$ cat src/rtl/bcd_pkg.sv
`default_nettype none
// ============================================================================
//  Module      : bcd_pkg
//  Description : Shared BCD definitions for the multi-digit decimal counter.
//                Provides the 4-bit digit type, the legal digit limits and a
//                clamp helper that forces non-decimal codes (A..F) to 9.
//  Revision    : 1.0  initial release
// ============================================================================
package bcd_pkg;

    typedef logic [3:0] bcd_digit_t;

    localparam bcd_digit_t BCD_MAX = 4'd9;
    localparam bcd_digit_t BCD_MIN = 4'd0;

    // Non-decimal nibbles (10..15) are pulled back to the largest legal digit
    // so the counter can never hold an invalid BCD code.
    function automatic bcd_digit_t bcd_clamp(input logic [3:0] value);
        return (value > BCD_MAX) ? BCD_MAX : value;
    endfunction

endpackage : bcd_pkg
`default_nettype wire

$ cat src/rtl/bcd_digit.sv
`default_nettype none
// ============================================================================
//  Module      : bcd_digit
//  Description : One BCD digit register with its next-value logic.
//                The digit steps once when step_in is high, in the direction
//                given by up_dn, rolling 9->0 going up and 0->9 going down.
//                step_out flags that this digit is at its roll-over value
//                while a step is arriving, i.e. the carry/borrow propagates.
//  Ports       : clk, rst    - clock, synchronous active-high reset
//                step_in     - carry (up) or borrow (down) from lower digit
//                up_dn       - 1 = increment, 0 = decrement
//                load        - parallel load strobe (overrides stepping)
//                freeze      - suppress stepping (counter saturated)
//                ld_val      - load value, clamped to 9
//                digit       - registered digit value
//                step_out    - carry/borrow towards the next digit
//  Revision    : 1.0  initial release
// ============================================================================
module bcd_digit
    import bcd_pkg::*;
(
    input  logic       clk,
    input  logic       rst,
    input  logic       step_in,
    input  logic       up_dn,
    input  logic       load,
    input  logic       freeze,
    input  bcd_digit_t ld_val,
    output bcd_digit_t digit,
    output logic       step_out
);

    bcd_digit_t digit_q;
    bcd_digit_t digit_nxt;
    logic       at_limit;

    // Roll-over value depends on direction: 9 counting up, 0 counting down.
    assign at_limit = up_dn ? (digit_q == BCD_MAX) : (digit_q == BCD_MIN);
    assign step_out = step_in & at_limit;

    always_comb begin
        digit_nxt = digit_q;
        if (load) begin
            digit_nxt = bcd_clamp(ld_val);
        end else if (step_in && !freeze) begin
            if (up_dn) begin
                digit_nxt = at_limit ? BCD_MIN : (digit_q + 4'd1);
            end else begin
                digit_nxt = at_limit ? BCD_MAX : (digit_q - 4'd1);
            end
        end
    end

    always_ff @(posedge clk) begin
        if (rst) begin
            digit_q <= BCD_MIN;
        end else begin
            digit_q <= digit_nxt;
        end
    end

    assign digit = digit_q;

endmodule : bcd_digit
`default_nettype wire

$ cat src/rtl/bcd_multidigit_counter.sv
`default_nettype none
// ============================================================================
//  Module      : bcd_multidigit_counter
//  Description : Synchronous NUM_DIGITS-digit BCD up/down counter with
//                parallel load, count enable, wrap or saturate behaviour at
//                the range limits, a one-cycle terminal-count pulse and a
//                sticky overflow/underflow flag. All outputs are registered.
//  Ports       : clk, rst    - clock, synchronous active-high reset
//                en          - count enable, one step per cycle
//                up_dn       - 1 = count up, 0 = count down
//                load        - parallel load strobe (priority over en)
//                load_val    - BCD load value, digit i at [4i+3:4i]
//                cnt_o       - current count, digit 0 least significant
//                tc_o        - one-cycle pulse when the count wraps
//                ovf_o       - sticky flag: a step past a limit was attempted
//  Revision    : 1.0  initial release
// ============================================================================
module bcd_multidigit_counter
    import bcd_pkg::*;
#(
    parameter int NUM_DIGITS = 4,
    parameter int WRAP       = 1
) (
    input  logic                    clk,
    input  logic                    rst,
    input  logic                    en,
    input  logic                    up_dn,
    input  logic                    load,
    input  logic [4*NUM_DIGITS-1:0] load_val,
    output logic [4*NUM_DIGITS-1:0] cnt_o,
    output logic                    tc_o,
    output logic                    ovf_o
);

    localparam bit SATURATE = (WRAP == 0);

    // step[i] is the carry/borrow arriving at digit i; step[0] is the enable
    // itself, step[NUM_DIGITS] means every digit sits at its roll-over value,
    // i.e. this step crosses the counter range limit.
    logic [NUM_DIGITS:0] step;
    logic                limit_step;
    logic                freeze;
    logic                tc_q;
    logic                ovf_q;

    assign step[0]    = en;
    assign limit_step = step[NUM_DIGITS];

    // In saturate mode the whole counter holds when a step would cross the
    // limit; the digits themselves only see a freeze, the chain stays intact.
    assign freeze = SATURATE & limit_step;

    generate
        for (genvar i = 0; i < NUM_DIGITS; i++) begin : g_digit
            bcd_digit u_digit (
                .clk      (clk),
                .rst      (rst),
                .step_in  (step[i]),
                .up_dn    (up_dn),
                .load     (load),
                .freeze   (freeze),
                .ld_val   (load_val[4*i +: 4]),
                .digit    (cnt_o[4*i +: 4]),
                .step_out (step[i+1])
            );
        end
    endgenerate

    always_ff @(posedge clk) begin
        if (rst) begin
            tc_q  <= 1'b0;
            ovf_q <= 1'b0;
        end else if (load) begin
            tc_q  <= 1'b0;
            ovf_q <= 1'b0;
        end else begin
            // limit_step is only ever high while en is high, so an idle cycle
            // naturally drops the pulse back to zero.
            tc_q <= limit_step & ~SATURATE;
            if (limit_step) begin
                ovf_q <= 1'b1;
            end
        end
    end

    assign tc_o  = tc_q;
    assign ovf_o = ovf_q;

endmodule : bcd_multidigit_counter
`default_nettype wire

$ cat config.mk
export PLATFORM = asap7
export DESIGN_NAME = bcd_multidigit_counter
export DESIGN_NICKNAME = d
export VERILOG_FILES = /design/src/rtl/bcd_pkg.sv /design/src/rtl/bcd_digit.sv /design/src/rtl/bcd_multidigit_counter.sv
export SDC_FILE = /design/constraint.sdc
export NUM_CORES = 1
export LEC_CHECK = 0
export ABC_CLOCK_PERIOD_IN_PS = 855
export BUFFER_PORTS_ARGS = -buffer_cell BUFx2_ASAP7_75t_R
export CAP_MARGIN = 20
export CORE_AREA = 1.2 1.2 10.4 10.6
export CORNER = TC
export CTS_CLUSTER_DIAMETER = 30
export CTS_CLUSTER_SIZE = 12
export DETAILED_ROUTE_END_ITERATION = 12
export DIE_AREA = 0 0 11.6 11.8
export PLACE_DENSITY = 0.5
export SLEW_MARGIN = 15
export SYNTH_ARGS = -nofsm -noshare
export SYNTH_HDL_FRONTEND = slang
export SYNTH_SLANG_ARGS = --single-unit
export TNS_END_PERCENT = 5
$ cat constraint.sdc
# times in ps, capacitances in fF
create_clock -name clk -period 855 [get_ports clk]
set_input_delay 256.5 -clock clk [delete_from_list [all_inputs] [get_ports clk]]
set_output_delay 256.5 -clock clk [all_outputs]
set_load 2 [all_outputs]
# == Word-level counts from Yosys, hierarchy flattened ==
# Index checks and enable logic that the tools add are counted.
# word_totals
output_inout_bits,18
regBits,18
word_cells,63
# classes
bitwise,4
addsub,8
mux,28
eq_ne,4
magnitude_cmp,4
n_reduce_logical,9
# op_table
operator,n
4-bit 2-to-1 mux,24
"4-bit by 1-bit adder with 4-bit output, second input constant",4
"4-bit == test, second input constant",4
"4-bit > comparator, second input constant",4
4-bit logical NOT,4
"4-bit by 1-bit subtractor with 4-bit output, second input constant",4
2-bit nonzero test,4
1-bit AND,4
1-bit 2-to-1 mux,4
2-bit OR reduction,1

# == Depth between registers and ports, before layout ==
# Gate-level depths: netlist of run 1.
# depth
ltp_word,7
ltp_mapped,7
depth_no_buf,6

# == Modules after synthesis ==
# From an unflattened synthesis of run 1, not the netlist that was laid out.
# hier_totals
cells_unflattened,216
hier_area_um2,24.815
# by_module_without_submodules
module,instances,area_each_um2,cells_per_inst
bcd_digit,4,5.949,52
bcd_multidigit_counter,1,1.021,8

# == Worst setup path before layout of run 1 ==
# OpenSTA, ideal clock, no wires.
# synth_timing
path_kind,in2reg
startpoint,input en
endpoint,register ovf_q (netlist: ovf_o)
arrival_ps,435.8
setup_slack_ps,398.2
stages,6
required_time_ps,834.1
n_path_buf,1
path_cell_list,BUFx2 AND3x1 OAI21x1 OR2x2 OR5x1 NAND2x2
# synth_between
elab_chain_len,4
# synth_rtl
item,line,text
"start, declared",bcd_multidigit_counter.sv:26,"input logic en,"
1-bit AND (4 in series),bcd_digit.sv:39,assign step_out = step_in & at_limit;
"end signal, assigned",bcd_multidigit_counter.sv:72,ovf_q <= 1'b0;
"end signal, assigned",bcd_multidigit_counter.sv:75,ovf_q <= 1'b0;
"end signal, assigned",bcd_multidigit_counter.sv:81,ovf_q <= 1'b1;
"end, declared",bcd_multidigit_counter.sv:44,logic ovf_q;
# No other way between the ends.
# A chain may end at the register's enable or synchronous reset.

# == Worst setup path after layout of run 1 ==
# layout_timing
startpoint,input up_dn
endpoint,register ovf_q (netlist: ovf_o)
# layout_between
elab_chain_len,5
elab_cells_between_ends,8
classes_between,4 x mux; 4 x bitwise
# layout_rtl
item,line,text
"start, declared",bcd_multidigit_counter.sv:27,"input logic up_dn,"
1-bit 2-to-1 mux,bcd_digit.sv:38,assign at_limit = up_dn ? (digit_q == BCD_MAX) : (digit_q == BCD_MIN);
1-bit AND (3 in series),bcd_digit.sv:39,
1-bit AND *,bcd_digit.sv:39,
# Every way passes the cells marked *; elsewhere a longest branch is shown, timed or not.

==> summary.md, run 1 <==
- **worst-case setup slack after placement** 293 ps
- **net count of the mapped netlist** 233
- **cells along the critical path** BUFx2 -> INVx1 -> OR3x1 -> AO21x2 -> OR2x2 -> OR5x1 -> NAND2x2
- **Gates resized, CTS repair** 0
- **Seq pwr share** 0.411
- **Setup WS post-layout** 349 ps
- **r2r setup slk** 562 ps
- **effective utilization at floorplan** 0.294
- **dominant cells by area after synthesis** DFFHQNx1_ASAP7_75t_R, OR3x1_ASAP7_75t_R, XNOR2x2_ASAP7_75t_R
- **maximum clock frequency** 1980 MHz
- **pin slew with the least headroom to its limit** 165 ps
- **DR pass1 iterations** 4
- **yosys synthesis warning count** 1
- **worst slew slack as a fraction of its limit** 0.484
- **final setup violation count** 0
- **area taken by multi-input logic gates** 16.0 um2
- **count of cell types in the netlist** 39
- **fraction of the yosys area taken by sequential cells** 0.213
- **Cell Rows** 34
- **CTS root buffer** BUFx2_ASAP7_75t_R
- **M3 WL post-DR** 248 um
- **Final Util** 0.331
- **global router's overall resource usage** 0.0487
- **violation count after the first detailed-route iteration** 42
- **max-slew violation count** 0
- **Power Internal** 49.5 uW
- **most frequent standard cell in the layout excluding fill and tap cells** BUFx2_ASAP7_75t_R
- **post-route clock skew** 3.79 ps
- **sum of routed wire segments on M2** 232 um
- **Placer Congestion** 0.571
- **fill count** 441
- **total length of routed wires** 553 um
- **overall die area** 137 um2
- **worst ir drop on vdd** 0.000771 V
- **Cells after Synth** 212
- **run status** completed
- **CTS tree** done
- **Slowest-stage cell, CP** INVx1_ASAP7_75t_R
- **Routed Antenna Nets** 0
- **RSZ-0062 raised after global routing** false
- **Tmin final** 506 ps
- **mean cell area of the mapped netlist** 0.116 um2
- **Post-route DRC** 0
- **sum of M4 wire segment lengths after detailed routing** 46 um
- **portion of total power attributed to the clock network** 0.192
- **vias after detailed routing** 1,980
- **Syn Std Cell Area** 24.6 um2
- **layout cell share with drive strength beyond 1** 0.462
- **Total Neg Setup Slack** 0 ps
- **endpoint arrival time on the critical path** 541 ps
- **total half-perimeter wirelength after legalization and detailed placement** 410 um
- **CP required** 889 ps
- **I/O pin total** 39
- **flops & latches, synth** 18
- **Skew-Pair Late Insertion Delay** 47 ps
- **leading area contributor after synthesis** DFFHQNx1_ASAP7_75t_R
- **post-CTS setup buffer count** 0
- **detailed-route vias per instance** 6.51
- **maximum number of pins on one net before global-route repair** 23
- **Storage cell area** 5.25 um2
- **number of buffer cells added on primary ports** 38
- **y dimension of the die** 11.8 um
- **top library cells by usage in the layout, fill and taps aside** BUFx2_ASAP7_75t_R, OR3x1_ASAP7_75t_R, DFFHQNx1_ASAP7_75t_R
- **clock sinks** 18
- **via count of the first global-routing pass** 1,835
- **first-pass GRT wire length** 877 um
- **number of clock buffers inserted by TritonCTS** 3
- **clk slew on worst S/H paths** 37 ps
- **buffers from clock root to sink, at most** 2
- **routed wire length per instance** 1.82 um
- **Net Sw Frac** 0.356
- **post-cts hold buffer count** 0
- **Critical Path End Type** flip-flop
- **largest driver fanout on the critical path** 22
- **Hold Path Cell Cnt** 2
- **max cap viols** 0
- **total gr overflow** 0
- **maximum single-stage delay on the critical path** 59 ps
- **Clock H-tree levels** 1
- **antenna diode instance count** 0
- **startpoint type of the worst setup path** input pin
- **non-filler cells in the finished layout** 304
- **Static Leakage** 0.0223 uW
- **area share of the leading cell type in the synthesized netlist** 0.213
- **path category of the worst min-delay check** reg2reg
- **DP Cell Count** 300
- **Async S/R FF share, synth** 0
- **combinational fraction of design power** 0.397
- **layout net count** 258
- **kind of critical path** in2reg
- **horizontal extent of the die** 11.6 um
- **area growth from synthesis to final layout** 12.6%
- **Worst Reg-to-Reg Cells** 6
- **number of failing hold endpoints at the final stage** 0
- **net load switching power** 27.4 uW
- **PwrDens** 2780 nW/um2
- **Post-synth top flop** DFFHQNx1_ASAP7_75t_R
- **Core Box Area** 83.8 um2
- **share of the cycle needed by the critical path after routing** 0.592
-- sequential cells by signal, summed over array words and instances (netlist names) --
register	flops
ovf_o	1
g_digit.u_digit.digit	16
tc_o	1
-- kinds of logic after synthesis --
group / Yosys count / synth area share
AO/OA/AOI/OAI: 67 / 0.303
buffers and inverters: 42 / 0.135
XOR/XNOR: 11 / 0.0717
AND/OR/NAND/NOR: 74 / 0.277
flip-flops: 18 / 0.213
-- power by group through the flow --
stage,Clock [uW],Combinational (uW),Sequential [uW]
2_1_floorplan,0,29.9,29.8
3_3_place_gp,0,30.7,32.8
3_5_place_dp,0,30.6,32.7
4_1_cts,15.3,30.7,31.6
5_1_grt,16.0,32.3,31.9
6_report,14.8,30.5,31.7
-- critical path: cells and delay by family --
family / cells / cell delay [ps]
and+or+nand+nor: 4 / 143
AOI/OAI and AO/OA: 1 / 30
buffers and inverters: 2 / 107
-- metrics by stage --
step	hold WS (ps)	instance area (um2)	total power [uW]
6_report	65.1	27.7	77.0
5_1_grt	69.0	27.7	80.2
4_1_cts	65.9	27.7	77.6
3_5_place_dp	66.1	27.4	63.3
3_3_place_gp	67.6	27.4	63.5
2_1_floorplan	63.0	24.6	59.7
-- cells in the mapped netlist, drive strengths merged (4+ instances only) --
cell / instances
AOI21: 4
OR3: 21
AO21: 18
NOR2: 7
XNOR2: 11
NAND2: 14
OA21: 16
AND2: 5
AND3: 5
DFFHQN: 18
AO32: 4
OR2: 9
BUF: 18
AND4: 7
OR4: 4
OA211: 12
OAI21: 4
INV: 24
-- final timing paths --
kind                                                   from    end
worst max-delay path                                  up_dn  ovf_o
worst min-delay path                                  ovf_o  ovf_o
worst max register to register  g_digit[1].u_digit.digit[0]  ovf_o
worst min register to register                        ovf_o  ovf_o
-- final cells by class --
cell class / count / area share
clock buffer: 4 / 0.0121
sequential: 18 / 0.189
timing repair buffer: 38 / 0.100
tap: 68 / 0.0716
multi-input combinational: 152 / 0.579
inverter: 24 / 0.0479
-- routing by layer --
layer,vias up,part of all wire,global-route usage
M1,793,-,-
M2,1051,0.42,0.111
M3,116,0.45,0.0948
M4,20,0.083,0.0148
M5,0,0.043,0.0161
M6,0,0,0
M7,-,0,0
(Power assumes the default switching activity.)
==> run 2, diff against run 1 <==
--- a/config.mk
+++ b/config.mk
@@ -5,16 +5,17 @@
 export SDC_FILE = /design/constraint.sdc
 export NUM_CORES = 1
 export LEC_CHECK = 0
-export ABC_CLOCK_PERIOD_IN_PS = 855
+export ABC_AREA = 1
+export ABC_CLOCK_PERIOD_IN_PS = 410
 export BUFFER_PORTS_ARGS = -buffer_cell BUFx2_ASAP7_75t_R
 export CAP_MARGIN = 20
-export CORE_AREA = 1.2 1.2 10.4 10.6
+export CORE_AREA = 1.2 1.2 10.8 11
 export CORNER = TC
 export CTS_CLUSTER_DIAMETER = 30
 export CTS_CLUSTER_SIZE = 12
 export DETAILED_ROUTE_END_ITERATION = 12
-export DIE_AREA = 0 0 11.6 11.8
-export PLACE_DENSITY = 0.5
+export DIE_AREA = 0 0 12 12.2
+export PLACE_DENSITY = 0.51
 export SLEW_MARGIN = 15
 export SYNTH_ARGS = -nofsm -noshare
 export SYNTH_HDL_FRONTEND = slang
==> constraint.sdc (replaced) <==
# times in ps, capacitances in fF
create_clock -name clk -period 410 [get_ports clk]
set_input_delay 123 -clock clk [delete_from_list [all_inputs] [get_ports clk]]
set_output_delay 123 -clock clk [all_outputs]
set_load 2 [all_outputs]
==> run 2 against run 1 <==
  * Global-route usage is 0.39 points lower
  * Sequential power is 110% higher
  * Clock skew is 0.84 ps higher
  * Die area is 7.0% higher
  * Register-to-register slack worse by 430 ps
  * Hold slack worse by 2.3 ps
  * Clock-buffer cell count stayed put
  * Synthesized cell count is 11% higher
  * Design area is 12% higher
  * Critical path depth is 5 lower
  * Critical endpoint is now cnt_o[12]
==> summary.md, run 2 <==
- **run status** completed
- **total half-perimeter wirelength after legalization and detailed placement** 444 um, +8.2%
- **Post-route DRC** 0, unchanged
- **fill count** 494, +12%
- **top library cells by usage in the layout, fill and taps aside** BUFx2_ASAP7_75t_R, NOR2x1_ASAP7_75t_R, INVx1_ASAP7_75t_R
- **layout net count** 291, +13%
- **area share of the leading cell type in the synthesized netlist** 0.196, -0.0172
- **horizontal extent of the die** 12 um, +3.4%
- **buffers from clock root to sink, at most** 2, unchanged
- **post-cts hold buffer count** 0, unchanged
- **worst slew slack as a fraction of its limit** 0.690, +0.206
- **fraction of the yosys area taken by sequential cells** 0.196, -0.0172
- **routed wire length per instance** 1.57 um, -14%
- **max-slew violation count** 0, unchanged
- **flops & latches, synth** 18, unchanged
- **cells along the critical path** INVx1 -> BUFx2
- **r2r setup slk** 136 ps, -426 ps
- **PwrDens** 5740 nW/um2, +110%
- **number of clock buffers inserted by TritonCTS** 3, unchanged
- **yosys synthesis warning count** 1, unchanged
- **I/O pin total** 39, unchanged
- **DP Cell Count** 335, +12%
- **violation count after the first detailed-route iteration** 22, -48%
- **r2r endpoint** g_digit[2].u_digit.digit[1]
- **clock sinks** 18, unchanged
- **antenna diode instance count** 0, unchanged
- **pin slew with the least headroom to its limit** 99.2 ps, -65.9 ps
- **maximum single-stage delay on the critical path** 94 ps, +35 ps
- **Placer Congestion** 0.552, -3.3%
- **largest driver fanout on the critical path** 9, -59%
- **number of buffer cells added on primary ports** 38, unchanged
- **Gates resized, CTS repair** 0, unchanged
- **mean cell area of the mapped netlist** 0.113 um2, -2.3%
- **clk slew on worst S/H paths** 38 ps, about the same
- **Async S/R FF share, synth** 0, unchanged
- **y dimension of the die** 12.2 um, +3.4%
- **CP required** 287 ps, -602 ps
- **number of failing hold endpoints at the final stage** 0, unchanged
- **max cap viols** 0, unchanged
- **Post-synth top flop** DFFHQNx1_ASAP7_75t_R
- **Cells after Synth** 236, +11%
- **path category of the worst min-delay check** reg2reg
- **Slowest-stage cell, CP** DFFHQNx1_ASAP7_75t_R
- **overall die area** 146 um2, +7.0%
- **Worst Reg-to-Reg Cells** 7, +1
- **worst ir drop on vdd** 0.00117 V, +51%
- **Worst Setup SP** g_digit[3].u_digit.digit[0]
- **Routed Antenna Nets** 0, unchanged
- **Final Util** 0.343, +0.0122
- **effective utilization at floorplan** 0.296, +0.00260
- **startpoint type of the worst setup path** flip-flop
- **Hold WS** 62.8 ps, -2.33 ps
- **CTS root buffer** BUFx2_ASAP7_75t_R
- **Tmin final** 320 ps
- **Cell Rows** 35, +2.9%
- **total length of routed wires** 532 um, -3.8%
- **net count of the mapped netlist** 257, +10%
- **Core Box Area** 90.3 um2, +7.8%
- **CTS tree** done
- **Worst setup endpoint** cnt_o[12]
- **non-filler cells in the finished layout** 339, +12%
- **post-CTS setup buffer count** 0, unchanged
- **kind of critical path** reg2out
- **count of cell types in the netlist** 29, -26%
- **post-route clock skew** 4.63 ps, +0.843 ps
- **dominant cell by count in the synthesized netlist** NOR2x1_ASAP7_75t_R
- **Clock H-tree levels** 1, unchanged
- **area growth from synthesis to final layout** 15.7%
- **total gr overflow** 0, unchanged
- **startpoint of the worst-slack reg-to-reg timing path** g_digit[0].u_digit.digit[0]
- **Syn Std Cell Area** 26.8 um2, +8.8%
- **first-pass GRT wire length** 870 um, -0.80%
- **Skew-Pair Late Insertion Delay** 48 ps, about the same
- **leading area contributor after synthesis** DFFHQNx1_ASAP7_75t_R
- **dominant cells by area after synthesis** DFFHQNx1_ASAP7_75t_R, NOR2x1_ASAP7_75t_R, OAI21x1_ASAP7_75t_R
- **most used standard cells in the synthesized netlist** NOR2x1_ASAP7_75t_R, INVx1_ASAP7_75t_R, OAI21x1_ASAP7_75t_R, NAND2x1_ASAP7_75t_R, DFFHQNx1_ASAP7_75t_R
- **maximum number of pins on one net before global-route repair** 16, -30%
- **endpoint arrival time on the critical path** 197 ps, -343 ps
- **RSZ-0062 raised after global routing** false
- **DR pass1 iterations** 2, -2
- **Critical Path End Type** output port
- **global router's overall resource usage** 0.0448, -0.00387
- **layout cell share with drive strength beyond 1** 0.375, -0.0864
- **final setup violation count** 0, unchanged
- **most frequent standard cell in the layout excluding fill and tap cells** BUFx2_ASAP7_75t_R
- **Static Leakage** 0.0228 uW, +1.9%
- **Total Neg Setup Slack** 0 ps, unchanged
- **Largest register FFs** 16, unchanged
- **vias after detailed routing** 1,911, -3.5%
- **detailed-route vias per instance** 5.64, -13%
- **via count of the first global-routing pass** 1,915, +4.4%
- **maximum clock frequency** 3120 MHz
- **share of the cycle needed by the critical path after routing** 0.781
## run 2: cell count changes after synthesis, sizes merged, moves of 10 or more
cell | before | now
INV | 24 | 34
NOR2 | 7 | 38
OA211 | 12 | 1
OAI21 | 4 | 22
OR3 | 21 | 9
XNOR2 | 11 | 0
XOR2 | 0 | 13
## run 2: power breakdown
| group | leakage (uW) | internal [uW] | switching, uW | total (uW) |
|---|---|---|---|---|
| combinational | 0.0183 | 37.5 | 44.1 | 81.6 |
| sequential | 0.00406 | 57.2 | 8.19 | 65.4 |
| clock | 0.000341 | 12.0 | 18.9 | 30.9 |
| total | 0.0228 | 107 | 71.1 | 178 |
## run 2: kinds of logic after synthesis
family / after synthesis / share of synthesized area
AO/OA/AOI/OAI: 66 / 0.277
XOR/XNOR: 13 / 0.0779
buffers and inverters: 46 / 0.109
flip-flops: 18 / 0.196
AND/OR/NAND/NOR: 93 / 0.340
## run 2: worst max-delay path: cells and delay by family (launching register included)
family	cells	cell delay, ps
DFF	1	94
buffers and inverters	2	54
## run 2: worst min path at each step
stage / startpoint / endpoint / slack [ps] / cells past startpoint
6_report: ovf_o / ovf_o / 63 / 2
2_1_floorplan: ovf_o / ovf_o / 61 / 2
3_5_place_dp: ovf_o / ovf_o / 64 / 2
4_1_cts: ovf_o / ovf_o / 63 / 2
3_3_place_gp: ovf_o / ovf_o / 63 / 2
5_1_grt: ovf_o / ovf_o / 66 / 2
## run 2: routing by layer
metal / global-route usage / routed length, um / part of all wire
M3: 0.0901 / 250 / 0.47
M5: 0.0204 / 32 / 0.060
M4: 0.0109 / 29 / 0.055
M7: 0 / 0 / 0
M6: 0 / 0 / 0
M2: 0.0963 / 219 / 0.41
## run 2: final cells by class
type	count	area (um2)	area share
clock buffer	4	0.335	0.0108
inverter	34	1.65	0.0532
multi-input combinational	172	18.6	0.601
sequential	18	5.25	0.169
tap	70	2.04	0.0659
timing repair buffer	41	3.09	0.0998
## run 2: through the flow
stage                     instance area [um2]  setup slack [ps]  power [uW]
after floorplan                          26.8               102         137
after global placement                   30.6              57.9         150
after detailed placement                 30.6              56.7         150
after CTS                                31.0              87.1         180
after global routing                     31.0              81.9         185
final                                    31.0              89.6         178
==> run 3, diff against run 2 <==
--- a/config.mk
+++ b/config.mk
@@ -6,7 +6,7 @@
 export NUM_CORES = 1
 export LEC_CHECK = 0
 export ABC_AREA = 1
-export ABC_CLOCK_PERIOD_IN_PS = 410
+export ABC_CLOCK_PERIOD_IN_PS = 290
 export BUFFER_PORTS_ARGS = -buffer_cell BUFx2_ASAP7_75t_R
 export CAP_MARGIN = 20
 export CORE_AREA = 1.2 1.2 10.8 11
==> constraint.sdc (replaced) <==
# times in ps, capacitances in fF
create_clock -name clk -period 290 [get_ports clk]
set_input_delay 87 -clock clk [delete_from_list [all_inputs] [get_ports clk]]
set_output_delay 87 -clock clk [all_outputs]
set_load 2 [all_outputs]
==> run 3 against run 2 <==
  * Clock skew fell by 1.1 ps
  * Sequential power rose by 40%
  * Utilization rose by 1.5 points
  * Combinational power rose by 50%
  * Design area rose by 4.2%
  * Worst setup slack got worse by 81 ps
  * Die area did not move
  * Hold slack got worse by 3.6 ps
  * Total power rose by 44%
  * First-iteration DRC count rose by 68%
  * Register-to-register slack got worse by 100 ps
  * Clock power rose by 38%
  * Critical endpoint unchanged
  * Largest power group unchanged
==> summary.md, run 3 (synthesis results as in run 2) <==
- **run status** completed
- **pin slew with the least headroom to its limit** 87.6 ps, -11.6 ps
- **portion of total power attributed to the clock network** 0.166, -0.008
- **number of buffer cells added on primary ports** 38, unchanged
- **post-CTS setup buffer count** 0, unchanged
- **I/O pin total** 39, unchanged
- **Seq pwr share** 0.359, -0.009
- **antenna diode instance count** 0, unchanged
- **horizontal extent of the die** 12 um, unchanged
- **CTS root buffer** BUFx2_ASAP7_75t_R
- **Critical Path End Type** output port
- **RSZ-0062 raised after global routing** false
- **number of clock buffers inserted by TritonCTS** 3, unchanged
- **maximum single-stage delay on the critical path** 93 ps, about the same
- **post-route clock skew** 3.57 ps, -1.06 ps
- **Power Internal** 156 uW, +46%
- **total half-perimeter wirelength after legalization and detailed placement** 451 um, +1.6%
- **CTS tree** done
- **max cap viols** 0, unchanged
- **maximum number of pins on one net before global-route repair** 16, unchanged
- **maximum clock frequency** 3560 MHz
- **clock sinks** 18, unchanged
- **worst path bufs/invs** 2, unchanged
- **total length of routed wires** 523 um, -1.7%
- **Skew-Pair Late Insertion Delay** 47 ps, about the same
- **first-pass GRT wire length** 856 um, -1.6%
- **Routed Antenna Nets** 0, unchanged
- **largest driver fanout on the critical path** 9, unchanged
- **net load switching power** 100 uW, +41%
- **kind of critical path** reg2out
- **PwrDens** 7930 nW/um2, +38%
- **Static Leakage** 0.0244 uW, +7.3%
- **startpoint of the worst-slack reg-to-reg timing path** g_digit[1].u_digit.digit[0]
- **Slowest-stage cell, CP** DFFHQNx1_ASAP7_75t_R
- **Final Util** 0.357, +0.0145
- **startpoint type of the worst setup path** flip-flop
- **total power after layout** 256 uW, +44%
- **layout cell share with drive strength beyond 1** 0.408, +0.0330
- **via count of the first global-routing pass** 1,898, -0.89%
- **worst ir drop on vdd** 0.00172 V, +48%
- **r2r endpoint** g_digit[2].u_digit.digit[2]
- **Cell Rows** 35, unchanged
- **routed wire length per instance** 1.48 um, -5.9%
- **clk slew on worst S/H paths** 35 ps, -3 ps
- **Tmin final** 281 ps
- **CP required** 203 ps, -84 ps
- **Clock H-tree levels** 1, unchanged
- **Hold Path Sink** g_digit[1].u_digit.digit[1]
- **Gates resized, CTS repair** 0, unchanged
- **overall die area** 146 um2, unchanged
- **cells along the critical path** INVx1 -> BUFx2
- **y dimension of the die** 12.2 um, unchanged
- **Worst Reg-to-Reg Cells** 7, unchanged
- **detailed-route vias per instance** 5.58, -1.1%
- **final setup violation count** 0, unchanged
- **global router's overall resource usage** 0.0444, -0.000363
- **Total Neg Setup Slack** 0 ps, unchanged
- **post-cts hold buffer count** 0, unchanged
- **Placer Congestion** 0.519, -6.1%
- **path category of the worst min-delay check** in2reg
- **combinational fraction of design power** 0.475, +0.016
- **r2r setup slk** 34 ps, -103 ps
- **violation count after the first detailed-route iteration** 37, +68%
- **endpoint arrival time on the critical path** 194 ps, -3 ps
- **total gr overflow** 0, unchanged
- **Hold Path Cell Cnt** 3, +1
- **max-slew violation count** 0, unchanged
- **Net Sw Frac** 0.391, -0.00895
- **worst slew slack as a fraction of its limit** 0.726, +0.0363
- **Hold Startpoint** load_val[5]
- **share of the cycle needed by the critical path after routing** 0.969
- **area growth from synthesis to final layout** 20.6%
- **Post-route DRC** 0, unchanged
- **number of failing hold endpoints at the final stage** 0, unchanged
- **cell family contributing the most delay on the critical path** flip-flops
- **vias after detailed routing** 1,974, +3.3%
- **top library cells by usage in the layout, fill and taps aside** BUFx2_ASAP7_75t_R, NOR2x1_ASAP7_75t_R, INVx1_ASAP7_75t_R
- **layout net count** 306, +5.2%
- **most frequent standard cell in the layout excluding fill and tap cells** BUFx2_ASAP7_75t_R
- **effective utilization at floorplan** 0.296, unchanged
- **Core Box Area** 90.3 um2, unchanged
- **Largest register FFs** 16, unchanged
- **DR pass1 iterations** 2, unchanged
- **buffers from clock root to sink, at most** 2, unchanged
[run 3: how the worst max path moves through the flow]
| stage | start | end | slack, ps | depth (start not counted) |
|---|---|---|---|---|
| after floorplan | load | g_digit[3].u_digit.digit[2] | 18 | 8 |
| after global placement | up_dn | g_digit[2].u_digit.digit[1] | 3 | 8 |
| after detailed placement | up_dn | g_digit[2].u_digit.digit[1] | -3 | 8 |
| after CTS | g_digit[3].u_digit.digit[0] | cnt_o[12] | 7 | 2 |
| after global routing | g_digit[3].u_digit.digit[0] | cnt_o[12] | 0.6 | 2 |
| final | g_digit[3].u_digit.digit[0] | cnt_o[12] | 9 | 2 |
[run 3: metrics by stage]
stage,std cells,hold WS (ps),cell area [um2],setup slack (ps)
3_3_place_gp,350,63.1,31.9,2.68
2_1_floorplan,236,61.3,26.8,18.0
3_5_place_dp,350,64.3,31.9,-2.55
6_report,354,59.2,32.3,9.01
5_1_grt,354,57.4,32.3,0.593
4_1_cts,354,57.8,32.3,6.81
[run 3: power by group through the flow]
stage,sequential [uW],clock (uW),combinational [uW]
after detailed placement,95.1,0,123
after floorplan,90.9,0,103
after global placement,95.0,0,123
final,91.8,42.6,122
after CTS,91.9,43.2,123
after global routing,92.6,45.5,128
[run 3: layout make-up]
cell class	instances	area, um2
timing repair buffer	56	4.40
sequential	18	5.25
clock buffer	4	0.335
tap	70	2.04
multi-input combinational	172	18.6
inverter	34	1.65
fill	500	58.0
[run 3: worst min-delay path: stages]
cell and delay, ps:
BUFx2_ASAP7_75t_R 18, AOI22x1_ASAP7_75t_R 12, AOI21x1_ASAP7_75t_R 9
[run 3: layer usage]
layer	track usage	up-vias	share of wire	wire length, um
M7	0	-	0	0
M6	0	0	0	0
M5	0.0190	0	0.052	27
M4	0.0106	22	0.048	25
M3	0.0907	69	0.48	249
M2	0.0953	1027	0.42	221
M1	-	856	-	-
